==> config.mk <==
export PLATFORM = asap7
export DESIGN_NAME = rx_word_packer
export DESIGN_NICKNAME = d
export VERILOG_FILES = /design/src/rtl/rx_word_packer.sv
export SDC_FILE = /design/constraint.sdc
export NUM_CORES = 1
export LEC_CHECK = 0
export BUFFER_PORTS_ARGS = -buffer_cell BUFx2_ASAP7_75t_R
export CAP_MARGIN = 20
export CORE_ASPECT_RATIO = 0.9
export CORE_MARGIN = 1
export CORE_UTILIZATION = 50
export CORNER = TC
export DETAILED_ROUTE_END_ITERATION = 12
export HOLD_SLACK_MARGIN = 3.0
export PLACE_DENSITY = 0.72
export SLEW_MARGIN = 40
export SYNTH_ARGS = -nofsm -noshare
export SYNTH_HDL_FRONTEND = slang
export SYNTH_SLANG_ARGS = --single-unit
==> constraint.sdc <==
# times in ps, capacitances in fF
create_clock -name clk -period 940 [get_ports clk]
set_input_delay 188 -clock clk [delete_from_list [all_inputs] [get_ports clk]]
set_output_delay 188 -clock clk [all_outputs]
set_load 3 [all_outputs]
==> src/rtl/rx_word_packer.sv <==
// rtl/rx_word_packer.sv - GMII/MII receive byte stream packed into BYTES-wide words.
// Strips preamble/SFD, tracks frame length and error, emits sop/eop/mod-tagged words.
module rx_word_packer #(
   parameter int BYTES     = 4,
   parameter int STRIP_PRE = 1,
   parameter int MODW      = $clog2(BYTES)
) (
   input  logic                 clk,
   input  logic                 rst,
   input  logic                 giga_mode,
   input  logic                 gmii_den,
   input  logic [7:0]           gmii_din,
   input  logic                 gmii_err,
   output logic [8*BYTES-1:0]   out_data,
   output logic                 out_valid,
   output logic                 out_sop,
   output logic                 out_eop,
   output logic [MODW-1:0]      out_mod,
   output logic                 out_err,
   output logic [15:0]          out_len,
   output logic [31:0]          frame_cnt,
   output logic [31:0]          err_cnt
);

   localparam int             FW   = $clog2(BYTES + 1);
   localparam logic [FW-1:0]  FULL = FW'(BYTES);
   localparam logic [7:0]     SFD  = 8'hD5;

   typedef enum logic [1:0] {S_IDLE, S_PRE, S_DATA, S_DROP} state_t;

   state_t               r_state;
   state_t               w_next;
   logic                 r_after_rst;
   logic                 r_giga;
   logic                 r_phase;
   logic [3:0]           r_nib_lo;
   logic [8*BYTES-1:0]   r_word;
   logic [FW-1:0]        r_fill;
   logic [15:0]          r_len;
   logic                 r_err;
   logic                 r_sop_pend;

   logic                 w_giga;
   logic                 w_byte_ok;
   logic [7:0]           w_byte;
   logic                 w_ingest;
   logic                 w_byte_in;
   logic                 w_flush;
   logic                 w_emit_mid;
   logic                 w_emit_eop;
   logic                 w_frame_err;
   logic [MODW-1:0]      w_mod;

   // giga_mode is followed while idle and frozen once a frame starts
   assign w_giga    = (r_state == S_IDLE) ? giga_mode : r_giga;
   assign w_byte_ok = w_giga | r_phase;
   assign w_byte    = w_giga ? gmii_din : {gmii_din[3:0], r_nib_lo};

   always_ff @(posedge clk or posedge rst) begin
      if (rst) r_state <= S_IDLE;
      else     r_state <= w_next;
   end

   always_comb begin
      w_next = r_state;
      case (r_state)
         S_IDLE: begin
            if (gmii_den) begin
               if (r_after_rst)         w_next = S_DROP;
               else if (STRIP_PRE != 0) w_next = S_PRE;
               else                     w_next = S_DATA;
            end
         end
         S_PRE: begin
            if (!gmii_den)                         w_next = S_IDLE;
            else if (gmii_err)                     w_next = S_DROP;
            else if (w_byte_ok && w_byte == SFD)   w_next = S_DATA;
         end
         S_DATA:  if (!gmii_den) w_next = S_IDLE;
         S_DROP:  if (!gmii_den) w_next = S_IDLE;
         default: w_next = S_IDLE;
      endcase
   end

   always_comb begin
      w_ingest    = gmii_den && ((r_state == S_DATA) ||
                    (r_state == S_IDLE && STRIP_PRE == 0 && !r_after_rst));
      w_byte_in   = w_ingest && w_byte_ok;
      w_flush     = (r_state == S_DATA) && !gmii_den;
      w_emit_mid  = w_byte_in && (r_fill == FULL);
      w_emit_eop  = w_flush && (r_fill != '0);
      w_frame_err = r_err | r_phase;
      w_mod       = w_emit_eop ? MODW'(FULL - r_fill) : '0;
   end

   always_ff @(posedge clk or posedge rst) begin
      if (rst) begin
         r_after_rst <= 1'b1;
         r_giga      <= 1'b1;
         r_phase     <= 1'b0;
         r_nib_lo    <= '0;
         r_word      <= '0;
         r_fill      <= '0;
         r_len       <= '0;
         r_err       <= 1'b0;
         r_sop_pend  <= 1'b1;
         out_data    <= '0;
         out_valid   <= 1'b0;
         out_sop     <= 1'b0;
         out_eop     <= 1'b0;
         out_mod     <= '0;
         out_err     <= 1'b0;
         out_len     <= '0;
         frame_cnt   <= '0;
         err_cnt     <= '0;
      end else begin
         r_after_rst <= 1'b0;
         if (r_state == S_IDLE) r_giga <= giga_mode;

         if (!gmii_den) begin
            r_phase <= 1'b0;
         end else if (!w_giga) begin
            r_phase  <= ~r_phase;
            r_nib_lo <= gmii_din[3:0];
         end

         if (w_ingest && gmii_err) r_err <= 1'b1;

         if (w_flush) begin
            r_word     <= '0;
            r_fill     <= '0;
            r_len      <= '0;
            r_err      <= 1'b0;
            r_sop_pend <= 1'b1;
         end else if (w_byte_in) begin
            if (r_len != 16'hFFFF) r_len <= r_len + 16'd1;
            // a full word stays held until the next byte proves it is not the last
            if (r_fill == FULL) begin
               r_word <= {w_byte, {(8*(BYTES-1)){1'b0}}};
               r_fill <= FW'(1);
            end else begin
               for (int i = 0; i < BYTES; i++)
                  if (r_fill == FW'(i)) r_word[8*(BYTES-1-i) +: 8] <= w_byte;
               r_fill <= r_fill + FW'(1);
            end
            if (w_emit_mid) r_sop_pend <= 1'b0;
         end

         out_valid <= w_emit_mid | w_emit_eop;
         out_data  <= (w_emit_mid | w_emit_eop) ? r_word : '0;
         out_sop   <= (w_emit_mid | w_emit_eop) & r_sop_pend;
         out_eop   <= w_emit_eop;
         out_mod   <= w_mod;
         out_err   <= w_emit_eop & w_frame_err;
         out_len   <= w_emit_eop ? r_len : 16'd0;
         if (w_emit_eop) begin
            frame_cnt <= frame_cnt + 32'd1;
            if (w_frame_err) err_cnt <= err_cnt + 32'd1;
         end
      end
   end

endmodule

==> asap7_excerpts/config.mk <==
# From asap7/config.mk (excerpt)
# The design's config.mk overrides what is set with ?=.
export DONT_USE_CELLS          = *x1p*_ASAP7* *xp*_ASAP7*
export DONT_USE_CELLS          += SDF* ICG*
export IO_PLACER_H             ?= M4
export IO_PLACER_V             ?= M5
export PLACE_DENSITY ?= 0.60
export MIN_ROUTING_LAYER       ?= M2
export MIN_CLK_ROUTING_LAYER   ?= M4
export MAX_ROUTING_LAYER       ?= M7
==> asap7_excerpts/tech.lef <==
# From asap7/lef/asap7_tech_1x_201209.lef (excerpt)
LAYER M1
  TYPE ROUTING ;
  DIRECTION VERTICAL ;
  PITCH 0.036 ;
  WIDTH 0.018 ;
END M1
LAYER M2
  TYPE ROUTING ;
  DIRECTION HORIZONTAL ;
  WIDTH 0.018 ;
  PITCH 0.045 0.036 ;
END M2
LAYER M3
  TYPE ROUTING ;
  DIRECTION VERTICAL ;
  PITCH 0.036 ;
  WIDTH 0.018 ;
END M3
LAYER M4
  TYPE ROUTING ;
  DIRECTION HORIZONTAL ;
  PITCH 0.048 ;
  WIDTH 0.024 ;
END M4
LAYER M5
  TYPE ROUTING ;
  DIRECTION VERTICAL ;
  PITCH 0.048 ;
  WIDTH 0.024 ;
END M5
LAYER M6
  TYPE ROUTING ;
  DIRECTION HORIZONTAL ;
  PITCH 0.064 ;
  WIDTH 0.032 ;
END M6
LAYER M7
  TYPE ROUTING ;
  DIRECTION VERTICAL ;
  PITCH 0.064 ;
  WIDTH 0.032 ;
  TYPE ROUTING ;
  DIRECTION VERTICAL ;
END M7
# From asap7/lef/asap7sc7p5t_28_R_1x_220121a.lef (excerpt)
SITE asap7sc7p5t
  CLASS CORE ;
  SIZE 0.054 BY 0.270 ;
END asap7sc7p5t
==> asap7_excerpts/setRC.tcl <==
# From asap7/setRC.tcl (excerpt)
# kohm/um and fF/um, for estimates until the routed wires are extracted.
set_layer_rc -layer M2 -resistance 4.62311E-02 -capacitance 1.84542E-01
set_layer_rc -layer M3 -resistance 3.63251E-02 -capacitance 1.53955E-01
set_layer_rc -layer M4 -resistance 2.03083E-02 -capacitance 1.89434E-01
set_layer_rc -layer M5 -resistance 1.93005E-02 -capacitance 1.71593E-01
set_layer_rc -layer M6 -resistance 1.18619E-02 -capacitance 1.76146E-01
set_layer_rc -layer M7 -resistance 1.25311E-02 -capacitance 1.47030E-01
set_wire_rc -signal -resistance 3.23151E-02 -capacitance 1.73323E-01
set_wire_rc -clock -resistance 5.13971E-02 -capacitance 1.44549E-01
==> asap7_excerpts/cells.lib <==
/* Excerpt of the cell library that the flow read, with its values unchanged. It holds, for a
   selection of cell families, the type with the most total area after synthesis (run 1). It also
   covers part of the worst setup path after synthesis (run 1). Delay tables are given for some arcs
   of that path, cut to the rows and columns near its slews and loads. Of an arc's conditions, only
   those that set its delay on the path are kept. Units and nominal conditions, the same in each
   file, are given once. Everything else is left out. */
/* asap7/lib/NLDM/asap7sc7p5t_AO_RVT_TT_nldm_211120.lib.gz */
library (asap7sc7p5t_AO_RVT_TT_nldm_211120) {
  delay_model : table_lookup;
  capacitive_load_unit (1,ff);
  leakage_power_unit : "1pW";
  time_unit : "1ps";
  voltage_unit : "1V";
  input_threshold_pct_fall : 50;
  input_threshold_pct_rise : 50;
  nom_temperature : 25;
  nom_voltage : 0.7;
  output_threshold_pct_fall : 50;
  output_threshold_pct_rise : 50;
  slew_lower_threshold_pct_fall : 10;
  slew_lower_threshold_pct_rise : 10;
  slew_upper_threshold_pct_fall : 90;
  slew_upper_threshold_pct_rise : 90;
  operating_conditions (PVT_0P7V_25C) {
    process : 1;
    temperature : 25;
    voltage : 0.7;
  }
  lu_table_template (delay_template_7x7_x1) {
    variable_1 : input_net_transition;
    variable_2 : total_output_net_capacitance;
  }
  cell (AO21x1_ASAP7_75t_R) {
    area : 0.08748;
    pin (Y) {
      direction : output;
      function : "(A1 * A2) + (B)";
      max_capacitance : 46.08;
      timing () {
        related_pin : "B";
        timing_sense : positive_unate;
        timing_type : combinational;
        when : "(!A1 * A2)";
        cell_fall (delay_template_7x7_x1) {
          index_1 ("10, 20, 40");
          index_2 ("1.44, 2.88, 5.76");
          values ( \
            "25.1099, 30.3734, 40.0511", \
            "27.6486, 32.9208, 42.6057", \
            "32.0751, 37.433, 47.1668" \
          );
        }
      }
    }
    pin (A1) {
      direction : input;
      capacitance : 0.556025;
    }
    pin (A2) {
      direction : input;
      capacitance : 0.57002;
    }
    pin (B) {
      direction : input;
      capacitance : 0.570737;
    }
  }
}
/* asap7/lib/NLDM/asap7sc7p5t_INVBUF_RVT_TT_nldm_220122.lib.gz */
library (asap7sc7p5t_INVBUF_RVT_TT_nldm_211120) {
  lu_table_template (delay_template_7x7_x1) {
    variable_1 : input_net_transition;
    variable_2 : total_output_net_capacitance;
  }
  cell (BUFx2_ASAP7_75t_R) {
    area : 0.0729;
    pin (Y) {
      direction : output;
      function : "A";
      max_capacitance : 92.16;
      timing () {
        related_pin : "A";
        timing_sense : positive_unate;
        timing_type : combinational;
        cell_fall (delay_template_7x7_x1) {
          index_1 ("5, 10, 20, 40");
          index_2 ("2.88, 5.76, 11.52");
          values ( \
            "21.5177, 26.7805, 36.4587", \
            "23.2247, 28.4881, 38.1668", \
            "26.8191, 32.0155, 41.7962", \
            "33.4216, 38.7057, 48.4234" \
          );
        }
      }
    }
    pin (A) {
      direction : input;
      capacitance : 0.534279;
    }
  }
}
/* asap7/lib/NLDM/asap7sc7p5t_SEQ_RVT_TT_nldm_220123.lib */
library (asap7sc7p5t_SEQ_RVT_TT_nldm_220123) {
  cell (DFFASRHQNx1_ASAP7_75t_R) {
    area : 0.37908;
    leakage_power () {
      value : 288.555;
    }
    pin (QN) {
      direction : output;
      function : "IQN";
      max_capacitance : 46.08;
    }
    pin (CLK) {
      direction : input;
      capacitance : 0.462899;
    }
    pin (D) {
      direction : input;
      capacitance : 0.561679;
    }
    pin (RESETN) {
      direction : input;
      capacitance : 0.73979;
    }
    pin (SETN) {
      direction : input;
      capacitance : 1.07945;
    }
    ff (IQN,IQNN) {
      clear : "!SETN";
      clocked_on : "CLK";
      next_state : "!D";
      preset : "!RESETN";
    }
  }
}
/* asap7/lib/NLDM/asap7sc7p5t_SIMPLE_RVT_TT_nldm_211120.lib.gz */
library (asap7sc7p5t_SIMPLE_RVT_TT_nldm_211120) {
  lu_table_template (delay_template_7x7_x1) {
    variable_1 : input_net_transition;
    variable_2 : total_output_net_capacitance;
  }
  cell (AND3x1_ASAP7_75t_R) {
    area : 0.08748;
    pin (Y) {
      direction : output;
      function : "(A * B * C)";
      max_capacitance : 46.08;
      timing () {
        related_pin : "C";
        timing_sense : positive_unate;
        timing_type : combinational;
        cell_fall (delay_template_7x7_x1) {
          index_1 ("10, 20, 40");
          index_2 ("0.72, 1.44");
          values ( \
            "17.0598, 19.7513", \
            "20.4921, 23.1757", \
            "25.9776, 28.7748" \
          );
        }
      }
    }
    pin (A) {
      direction : input;
      capacitance : 0.589755;
    }
    pin (B) {
      direction : input;
      capacitance : 0.553015;
    }
    pin (C) {
      direction : input;
      capacitance : 0.55229;
    }
  }
  cell (NOR2x1_ASAP7_75t_R) {
    area : 0.08748;
    leakage_power () {
      value : 82.0628;
    }
    pin (Y) {
      direction : output;
      function : "(!A * !B)";
      max_capacitance : 46.08;
    }
    pin (A) {
      direction : input;
      capacitance : 1.00136;
    }
    pin (B) {
      direction : input;
      capacitance : 1.01718;
    }
  }
  cell (OR2x2_ASAP7_75t_R) {
    area : 0.08748;
    pin (Y) {
      direction : output;
      function : "(A) + (B)";
      max_capacitance : 92.16;
      timing () {
        related_pin : "B";
        timing_sense : positive_unate;
        timing_type : combinational;
        cell_fall (delay_template_7x7_x1) {
          index_1 ("10, 20, 40");
          index_2 ("1.44, 2.88, 5.76");
          values ( \
            "24.0987, 27.5225, 33.2169", \
            "27.3217, 30.7461, 36.4453", \
            "33.2661, 36.7419, 42.4701" \
          );
        }
      }
    }
    pin (A) {
      direction : input;
      capacitance : 0.506717;
    }
    pin (B) {
      direction : input;
      capacitance : 0.520764;
    }
  }
  cell (XNOR2x2_ASAP7_75t_R) {
    area : 0.16038;
    leakage_power () {
      value : 236.537;
    }
    pin (Y) {
      direction : output;
      function : "(A * B) + (!A * !B)";
      max_capacitance : 92.16;
    }
    pin (A) {
      direction : input;
      capacitance : 0.972655;
    }
    pin (B) {
      direction : input;
      capacitance : 0.940348;
    }
  }
}
======== Cells and area after synthesis (run 1), for the excerpt's cell types ========
instances and area
  library cell                   number  area (µm²)
  DFFASRHQNx1                    180     68.234
  NOR2x1                         87      7.611
  XNOR2x2                        45      7.217
  AO21x1                         31      2.712
  BUFx2                          28      2.041
  OR2x2                          15      1.312
  AND3x1                         14      1.225
  types not in the excerpt (29)  389     31.784
  all cells                      789     122.137

======== Cell delays on the worst setup path before layout (run 1) ========
No wires, ideal clock.
launch
  path type ............................... input-to-reg
  arrival at the input port ............... 188.0 ps
arcs
  library cell  timing arc  edges       input slew (ps)  fanout  load (fF)  cell delay (ps)  output arrival (ps)
  BUFx2         A->Y        fall->fall  0.0              10      5.12       23.9             211.9
  AND3x1        C->Y        fall->fall  21.6             1       0.55       20.3             232.2
  OR3x1         C->Y        fall->fall  8.2              5       2.66       37.3             269.5
  AO21x1        B->Y        fall->fall  24.9             4       1.85       30.2             299.7
  OR2x2         B->Y        fall->fall  17.3             1       0.53       24.3             324.0
  BUFx2         A->Y        fall->fall  8.2              7       5.66       27.7             351.7
  BUFx2         A->Y        fall->fall  23.3             10      10.15      40.6             392.3
  NOR2x1        B->Y        fall->rise  38.1             1       0.56       14.3             406.6
end of the path
  arrival ................................. 406.6 ps
  data required time ...................... 914.0 ps
  path slack .............................. 507.4 ps

==> flow_summary_export.csv, run 1 <==
group,metric,value,unit
status,outcome,"completed",
yosys,yosys-top-cells-count,"180 x DFFASRHQNx1, 153 x INVx1, 87 x NOR2x1",
pwr,finalPower,0.604,mW
finish,stdcell_count,1212,
place,place_area,141,sq um
finish,syn2layout_area_growth,21.2,%
global_routing,grt_pass1_vias,6904,
worst_setup_path,start_kind,"register",
timing,hold_viol_final,0,
yosys,netlist_top_cells_area,"DFFASRHQNx1 56%, NOR2x1 6.2%, XNOR2x2 5.9%",
worst_setup_path,critPathRequiredTime,1006,ps
clocking,cts_sinks,180,
pwr,p_per_area,4080,mW/mm^2
detailed_routing,drt-pass1-iter-count,4,
yosys,synth_comb_area_leader,"simple AND/OR/NAND/NOR gates",
timing,timing.final.crit_share,43.9,%
timing,finClkSkew,6.58,ps
worst_setup_path,cp_max_fo,12,
timing,setup_violations,0,
global_routing,grt_max_degree,96,
place,placedCellCount,1178,
floorplan,ioPinCount,131,
global_routing,grt_pass1_wl,3400,um
pwr,ir_drop,0.00220,V
clocking,cts_resized,0,
yosys,yosys.area_share.adder,0,%
finish,finalInstanceArea,148,sq um
yosys,synth.largest_area_cell,"DFFASRHQNx1",
yosys,ys_seq_area_share,55.9,%
yosys,syn_area,122,sq um
detailed_routing,vias_per_cell,6.34,
timing,max_freq,2.42,GHz
detailed_routing,drc_errors,0,
yosys,synth_cell_types,36,
clocking,clk_latency,86,ps
clocking,hold_buffers,0,
floorplan,die_h,16.8,um
finish,multi_input_area,44.5,sq um
finish,nFillCells,1314,
place,globalplace.congestion,0.554,
clocking,root_buffer,"BUFx4",
detailed_routing,drtIter0Drc,226,
detailed_routing,antenna_left,0,
timing,final.min_clock_period,413,ps
floorplan,die_w,18.5,um
worst_setup_path,critPathCaptureType,"register",
clocking,clk_pin_slew_worst_paths,18,ps
flow_run,drv_cap,0,
place,detailed_place_hpwl,1580,um
place,port_buffers,130,
timing,rsz0062_at_grt,"false",
worst_setup_path,path_class,"register to register",
global_routing,grt_overflow,0,
clocking,cts_tree,"done",
yosys,synth_top_area_share,55.9,%
detailed_routing,wirelength,2100,um
detailed_routing,wl_per_cell,1.73,um
timing,drv_slew,0,
worst_setup_path,arrival,479,ps
pwr,power_leakage,93.2,nW
yosys,synth_compound_area_share,9.32,%
finish,fin_nets,1104,
floorplan,initial_core_util,51.0,%
yosys,ys.flop_type,"DFFASRHQNx1",
yosys,synth_cells,789,
global_routing,grtUsageTotal,8.31,%
finish,n_antenna_cell,0,
clocking,cts_setup_buffers,0,
clocking,htree_levels,4,
timing,max-slew-margin-rel,57.3,%
finish,drive_gt1_share,27.3,%
yosys,yosysMostFrequentCell,"DFFASRHQNx1",
timing,finalSetupTns,0,ps
worst_hold_path,hold_class,"register to register",
floorplan,dieArea,311,sq um
timing,worstMarginPinSlew,137,ps
floorplan,num_rows,54,
detailed_routing,vias,7683,
yosys,synth_xor_area_share,7.59,%
clocking,cts_buffer_depth,2,
clocking,cts_buffers,17,
yosys,synth_simple_gate_area_share,19.5,%
yosys,synth_warnings,1,
yosys,synthArstFlopShare,100,%
yosys,syn_area_per_cell,0.155,sq um
yosys,ys_seq_elements,180,
finish,seqCellArea,68.2,sq um
floorplan,core,239,sq um
[through the flow]
stage | hold slack (ps) | setup WS [ps] | util, %
floorplan | 55.6 | 64.6 | -
global placement | 57.4 | 453 | 58.5
detailed placement | 58.4 | 463 | 59.0
CTS | 56.0 | 527 | 61.5
global route | 58.1 | 514 | 61.8
finish | 55.3 | 527 | 61.8
[cell families after synthesis]
family | after synthesis
compound gates | 106
buf+inv | 186
other cells | 2
flops | 180
simple gates | 258
xor+xnor | 57
[final cells by class]
| type | instances | share of cell area (%) |
|---|---|---|
| clock buffers | 19 | 2.46 |
| clock inverters | 13 | 1.54 |
| inverters | 153 | 4.55 |
| multi-input cells | 421 | 30.0 |
| flip-flops and latches | 180 | 46.1 |
| well taps | 108 | 2.13 |
| tie cells | 181 | 5.35 |
| repair buffers | 137 | 7.82 |
[routing by layer]
metal	wire, um	GRT usage (%)
M2	806	20.8
M3	1020	15.8
M4	215	2.64
M5	60	1.93
M6	0	0
M7	0	0
[worst max-delay path, cell delays in order, from the launching register on]
cell	delay [ps]
DFFASRHQNx1	99
INVx1	48
OR5x1	87
OR5x1	86
OR3x1	41
XNOR2x2	29
[report_power, final]
part	switching, mW	internal, mW	leakage [nW]
Sequential	0.0386	0.225	29.4
Combinational	0.0810	0.0776	56.6
Clock	0.0926	0.0891	7.20
[path summary, 6_finish.rpt]
path / startpoint / endpoint / slack (ps) / depth (start not counted)
setup / recovery: r_state[0] / err_cnt[14] / 527 / 5
hold / removal: r_word[13] / out_data[13] / 55 / 1
setup reg to reg: r_state[0] / err_cnt[14] / 527 / 5
hold reg to reg: r_word[13] / out_data[13] / 55 / 1
max in group asynchronous: rst / r_sop_pend / 576 / 7
min in group asynchronous: rst / err_cnt[20] / 115 / 2
[state kept, by name, summed over array words and instances (netlist names), 2 cells and up]
register	cells
err_cnt	32
frame_cnt	32
out_data	32
out_len	16
out_mod	2
r_fill	3
r_len	16
r_nib_lo	4
r_state	2
r_word	32
[cell usage in the layout, fill, tap and decap left out, types with 7 or more instances in the layout]
master         n
DFFASRHQNx1  180
TIEHIx1      180
INVx1        152
BUFx2        131
NOR2x1        87
XNOR2x2       45
OR3x1         40
AO21x1        31
NAND2x1       27
AND2x2        25
OA21x2        25
OR4x1         24
OR5x1         18
BUFx10        18
OAI21x1       17
OR2x2         15
AND3x1        14
OA211x2       14
XNOR2x1        9
AOI21x1        7
Power figures use the tool's default switching activity.
==> inputs of run 2 (changes only) <==
PLACE_DENSITY = 0.75   (was 0.72)
clock period = 350 ps   (was 940 ps; I/O delays follow)
==> run 2 against run 1 <==
  * Total power rose to 2.7 times the previous value
  * Setup slack got worse by 510 ps
  * Die area did not move
  * Largest cell class unchanged
  * Cell count up 3.0%
  * Final area grew 0.52%
  * First-iteration DRC count down 40%
  * Critical endpoint is now frame_cnt[20]
  * Maximum frequency is 24% higher
  * Critical path type unchanged
  * Clock power grew to 2.6 times the previous value
  * Combinational power grew to 2.9 times the previous value
  * Non-clock buffer count rose by 37
  * Register-to-register slack worse by 510 ps
==> flow_summary_export.csv, run 2 (synthesis gave the netlist of run 1 again) <==
group,metric,value,unit
clocking,cts_buffers,17,
detailed_routing,drtIter0Drc,136,
worst_setup_path,arrival,397,ps
finish,stdcell_count,1248,
global_routing,grtUsageTotal,8.58,%
clocking,cts_setup_buffers,0,
timing,setup_violations,0,
clocking,cts_tree,"done",
pwr,p_per_area,10900,mW/mm^2
place,post-place-ws,16.8,ps
worst_setup_path,start_kind,"register",
floorplan,dieArea,311,sq um
worst_setup_path,critPathCaptureType,"register",
finish,drive_gt1_share,29.6,%
pwr,seqPwrFrac,42.3,%
finish,final_util,62.2,%
detailed_routing,drt-pass1-iter-count,4,
timing,finalSetupTns,0,ps
place,placedCellCount,1217,
place,globalplace.congestion,0.554,
detailed_routing,vias,7835,
clocking,cts_resized,0,
floorplan,die_w,18.5,um
status,outcome,"completed",
finish,final_cell_mix,"180 x DFFASRHQNx1, 180 x TIEHIx1, 152 x INVx1, 132 x BUFx2, 87 x NOR2x1",
timing,setup_ws,17.8,ps
clocking,cts_buffer_depth,2,
pwr,ir_drop,0.00548,V
floorplan,num_rows,54,
floorplan,initial_core_util,51.0,%
detailed_routing,wl_per_cell,1.72,um
worst_setup_path,critPathRequiredTime,415,ps
timing,worstMarginPinSlew,139,ps
pwr,clockPowerShare,28.9,%
detailed_routing,vias_per_cell,6.28,
worst_setup_path,cp_max_fo,10,
finish,multi_input_area,44.5,sq um
finish,syn2layout_area_growth,21.8,%
pwr,internal-power,1.07,mW
clocking,cts_sinks,180,
global_routing,grt-busiest-layer,"M2",
clocking,clk_latency,85,ps
global_routing,grt_pass1_vias,7172,
global_routing,grt_overflow,0,
timing,final.min_clock_period,332,ps
detailed_routing,wirelength,2150,um
detailed_routing,antenna_left,0,
floorplan,ioPinCount,131,
place,detailed_place_hpwl,1670,um
pwr,share_comb_of_total_power,28.8,%
timing,max-slew-margin-rel,56.6,%
floorplan,die_h,16.8,um
floorplan,core,239,sq um
global_routing,grt_pass1_wl,3510,um
clocking,htree_levels,4,
global_routing,use_m4,2.46,%
worst_setup_path,path_class,"register to register",
timing,timing.final.crit_share,94.9,%
global_routing,grtUsagem3,16.7,%
finish,seqCellArea,68.2,sq um
worst_hold_path,hold_class,"primary input to asynchronous set/reset pin",
finish,nFillCells,1283,
worst_setup_path,reg2reg_slack,18,ps
timing,hold_viol_final,0,
clocking,clk_pin_slew_worst_paths,18,ps
pwr,power_leakage,95.8,nW
detailed_routing,m4_length,238,um
detailed_routing,drc_errors,0,
timing,max_freq,3.01,GHz
finish,fin_nets,1141,
timing,drv_slew,0,
flow_run,drv_cap,0,
place,port_buffers,130,
pwr,p_switching,0.551,mW
clocking,hold_buffers,0,
timing,finClkSkew,6.72,ps
global_routing,grt_max_degree,63,
detailed_routing,wl_m2,800,um
clocking,root_buffer,"BUFx4",
pwr,swShare,34.0,%
finish,n_antenna_cell,0,
detailed_routing,route.m3.wl,1050,um
global_routing,use_m2,21.0,%
timing,rsz0062_at_grt,"false",
[run 2: cell count changes in the layout (fill, tap and decap cells not counted)]
cell,delta
BUFx10,-1
BUFx24,-2
BUFx12,-1
BUFx8,+1
INVx4,+2
INVx6,-3
CKINVDCx5p33,-1
BUFx6f,+1
BUFx2,+1
BUFx3,+42
CKINVDCx6p67,-3
INVx5,+2
BUFx16f,-2
[run 2: final timing paths]
| kind | start | end | depth (start not counted) |
|---|---|---|---|
| setup / recovery | frame_cnt[0] | frame_cnt[20] | 5 |
| hold / removal | rst | frame_cnt[22] | 2 |
| setup reg to reg | frame_cnt[0] | frame_cnt[20] | 5 |
| hold reg to reg | r_word[29] | out_data[29] | 1 |
| max in group asynchronous | rst | r_word[14] | 3 |
| min in group clk | gmii_err | r_err | 3 |
[run 2: area by class of cell]
| class | instances | share of cell area (%) |
|---|---|---|
| Clock inverter | 10 | 0.617 |
| Clock buffer | 21 | 2.62 |
| Tie cell | 181 | 5.32 |
| Tap cell | 108 | 2.12 |
| Multi-Input combinational cell | 421 | 29.9 |
| Inverter | 153 | 4.54 |
| Sequential cell | 180 | 45.9 |
| Timing Repair Buffer | 174 | 9.04 |
[run 2: power by group through the flow]
stage / Clock [mW] / Sequential (mW) / Combinational (mW)
floorplan: 0 / 0.699 / 0.362
global placement: 0 / 0.698 / 0.463
detailed placement: 0 / 0.698 / 0.467
CTS: 0.474 / 0.687 / 0.469
global route: 0.491 / 0.693 / 0.492
finish: 0.468 / 0.686 / 0.467
[run 2: metrics by stage]
| stage | cell area, sq um | hold slack, ps | total power [mW] |
|---|---|---|---|
| after floorplan | 130 | 55.6 | 1.06 |
| after global placement | 144 | 56.8 | 1.16 |
| after detailed placement | 144 | 57.8 | 1.17 |
| after CTS | 149 | 8.61 | 1.63 |
| after global routing | 149 | 4.42 | 1.68 |
| final | 149 | 6.89 | 1.62 |
[run 2: per-layer routing]
layer	up-vias	share of wire, %
M1	2978	-
M2	4367	37
M6	0	0
M5	0	3.0
M4	72	11
M3	418	49
M7	-	0
[run 2: worst max-delay path, stage by stage, from the launching register on]
cell and delay (ps):
DFFASRHQNx1 72, OR4x1 41, OR5x1 78, OR4x1 58, OR3x1 34, XNOR2x2 29
==> inputs of run 3 (changes only) <==
CELL_PAD_IN_SITES_DETAIL_PLACEMENT = 0   (was unset)
CELL_PAD_IN_SITES_GLOBAL_PLACEMENT = 2   (was unset)
CORE_UTILIZATION = 40   (was 50)
PLACE_DENSITY = unset   (was 0.75)
PLACE_DENSITY_LB_ADDON = 0.1   (was unset)
clock period = 370 ps   (was 350 ps; I/O delays follow)
==> run 3 against run 2 <==
  * Via count down 1.4%
  * Clock skew grew 0.92 ps
  * Core utilization is 13 points lower
  * Critical path type unchanged
  * Largest cell class unchanged
  * Highest routed layer unchanged
==> flow_summary_export.csv, run 3 (synthesis gave the netlist of run 1 again) <==
group,metric,value,unit
status,outcome,"completed",
timing,hold_viol_final,0,
finish,final_util,49.2,%
global_routing,grt_overflow,0,
pwr,ir_drop,0.00330,V
global_routing,grtUsageTotal,7.46,%
finish,final_cell_mix,"180 x DFFASRHQNx1, 180 x TIEHIx1, 152 x INVx1, 130 x BUFx2, 87 x NOR2x1",
clocking,cts_resized,0,
worst_setup_path,path_class,"register to register",
timing,max_freq,2.89,GHz
timing,setup_violations,0,
finish,n_antenna_cell,0,
worst_setup_path,rr_startpoint,"r_len[5]",
detailed_routing,drtIter0Drc,214,
timing,timing.final.crit_share,93.5,%
clocking,cts_buffer_depth,2,
finish,drive_gt1_share,28.7,%
finish,syn2layout_area_growth,21.8,%
finish,nFillCells,1714,
global_routing,grt_max_degree,70,
clocking,htree_levels,4,
clocking,cts_buffers,17,
place,place_area,143,sq um
floorplan,num_rows,61,
worst_setup_path,critPathCaptureType,"register",
clocking,cts_sinks,180,
detailed_routing,vias_per_cell,6.18,
timing,worstMarginPinSlew,150,ps
detailed_routing,vias,7725,
timing,finalSetupTns,0,ps
detailed_routing,drt-pass1-iter-count,3,
floorplan,ioPinCount,131,
floorplan,initial_core_util,40.4,%
floorplan,die_h,18.6,um
timing,whs,13.2,ps
place,globalplace.congestion,0.525,
clocking,hold_buffers,0,
detailed_routing,drc_errors,0,
floorplan,dieArea,379,sq um
worst_setup_path,critPathRequiredTime,435,ps
place,detailed_place_hpwl,1650,um
clocking,cts_tree,"done",
detailed_routing,wl_per_cell,1.81,um
timing,final.min_clock_period,346,ps
finish,finalInstanceArea,149,sq um
timing,finClkSkew,7.64,ps
clocking,root_buffer,"BUFx4",
clocking,cts_setup_buffers,0,
worst_setup_path,start_kind,"register",
floorplan,core,302,sq um
clocking,clk_latency,88,ps
pwr,p_per_area,10400,mW/mm^2
worst_setup_path,reg2reg_slack,24,ps
detailed_routing,wirelength,2260,um
worst_setup_path,r2r_cells,5,
clocking,clk_pin_slew_worst_paths,19,ps
global_routing,grt_pass1_wl,3630,um
worst_setup_path,worst_r2r_endpoint,"r_len[11]",
detailed_routing,antenna_left,0,
worst_setup_path,cp_max_fo,14,
pwr,power_leakage,94.8,nW
timing,drv_slew,0,
global_routing,grt_pass1_vias,7203,
worst_setup_path,arrival,411,ps
timing,max-slew-margin-rel,53.2,%
worst_hold_path,hold_class,"primary input to asynchronous set/reset pin",
floorplan,die_w,20.4,um
finish,fin_nets,1127,
timing,rsz0062_at_grt,"false",
flow_run,drv_cap,0,
place,port_buffers,130,
run 3: worst max-delay path, cell delays in order, from the launching register on:
cell         delay [ps]
DFFASRHQNx1          75
OR4x1                54
OR5x1                67
OAI21x1              59
OR5x1                43
AND3x1               24
run 3: final cells by class:
class / instances / area [sq um] / share of cell area [%]
sequential: 180 / 68.2 / 45.9
multi-input combinational: 421 / 44.5 / 29.9
timing repair buffer: 160 / 12.3 / 8.29
tie: 181 / 7.92 / 5.32
inverter: 153 / 6.75 / 4.54
clock buffer: 21 / 4.16 / 2.79
tap: 122 / 3.56 / 2.39
clock inverter: 11 / 1.30 / 0.873
run 3: worst max-delay path by stage:
stage,from,end,slack [ps],cells past startpoint
final,r_len[5],r_len[11],24,5
after CTS,r_len[5],r_len[11],24,5
after floorplan,frame_cnt[5],frame_cnt[31],42,5
after global placement,gmii_den,err_cnt[13],27,5
after global routing,r_len[5],r_len[11],10,5
after detailed placement,gmii_den,err_cnt[13],25,5
run 3: through the flow:
step | power, mW | setup slack, ps | std cells
2_1_floorplan | 1.00 | 42.2 | 968
4_1_cts | 1.57 | 24.3 | 1249
6_report | 1.55 | 24.0 | 1249
5_1_grt | 1.61 | 9.98 | 1249
3_3_place_gp | 1.09 | 27.2 | 1217
3_5_place_dp | 1.09 | 25.1 | 1217
run 3: report_power, final:
part / switching (mW) / internal, mW
combinational: 0.217 / 0.200
clock: 0.229 / 0.249
sequential: 0.0853 / 0.572
total: 0.531 / 1.02
run 3: layer usage:
layer | up-vias | wire length (um) | part of all wire [%] | GRT usage, %
M5 | 0 | 85 | 3.8 | 2.37
M7 | - | 0 | 0 | 0
M1 | 2953 | - | - | -
M3 | 335 | 1040 | 46 | 13.7
M2 | 4350 | 952 | 42 | 18.3
M4 | 87 | 175 | 7.8 | 2.74
M6 | 0 | 0 | 0 | 0
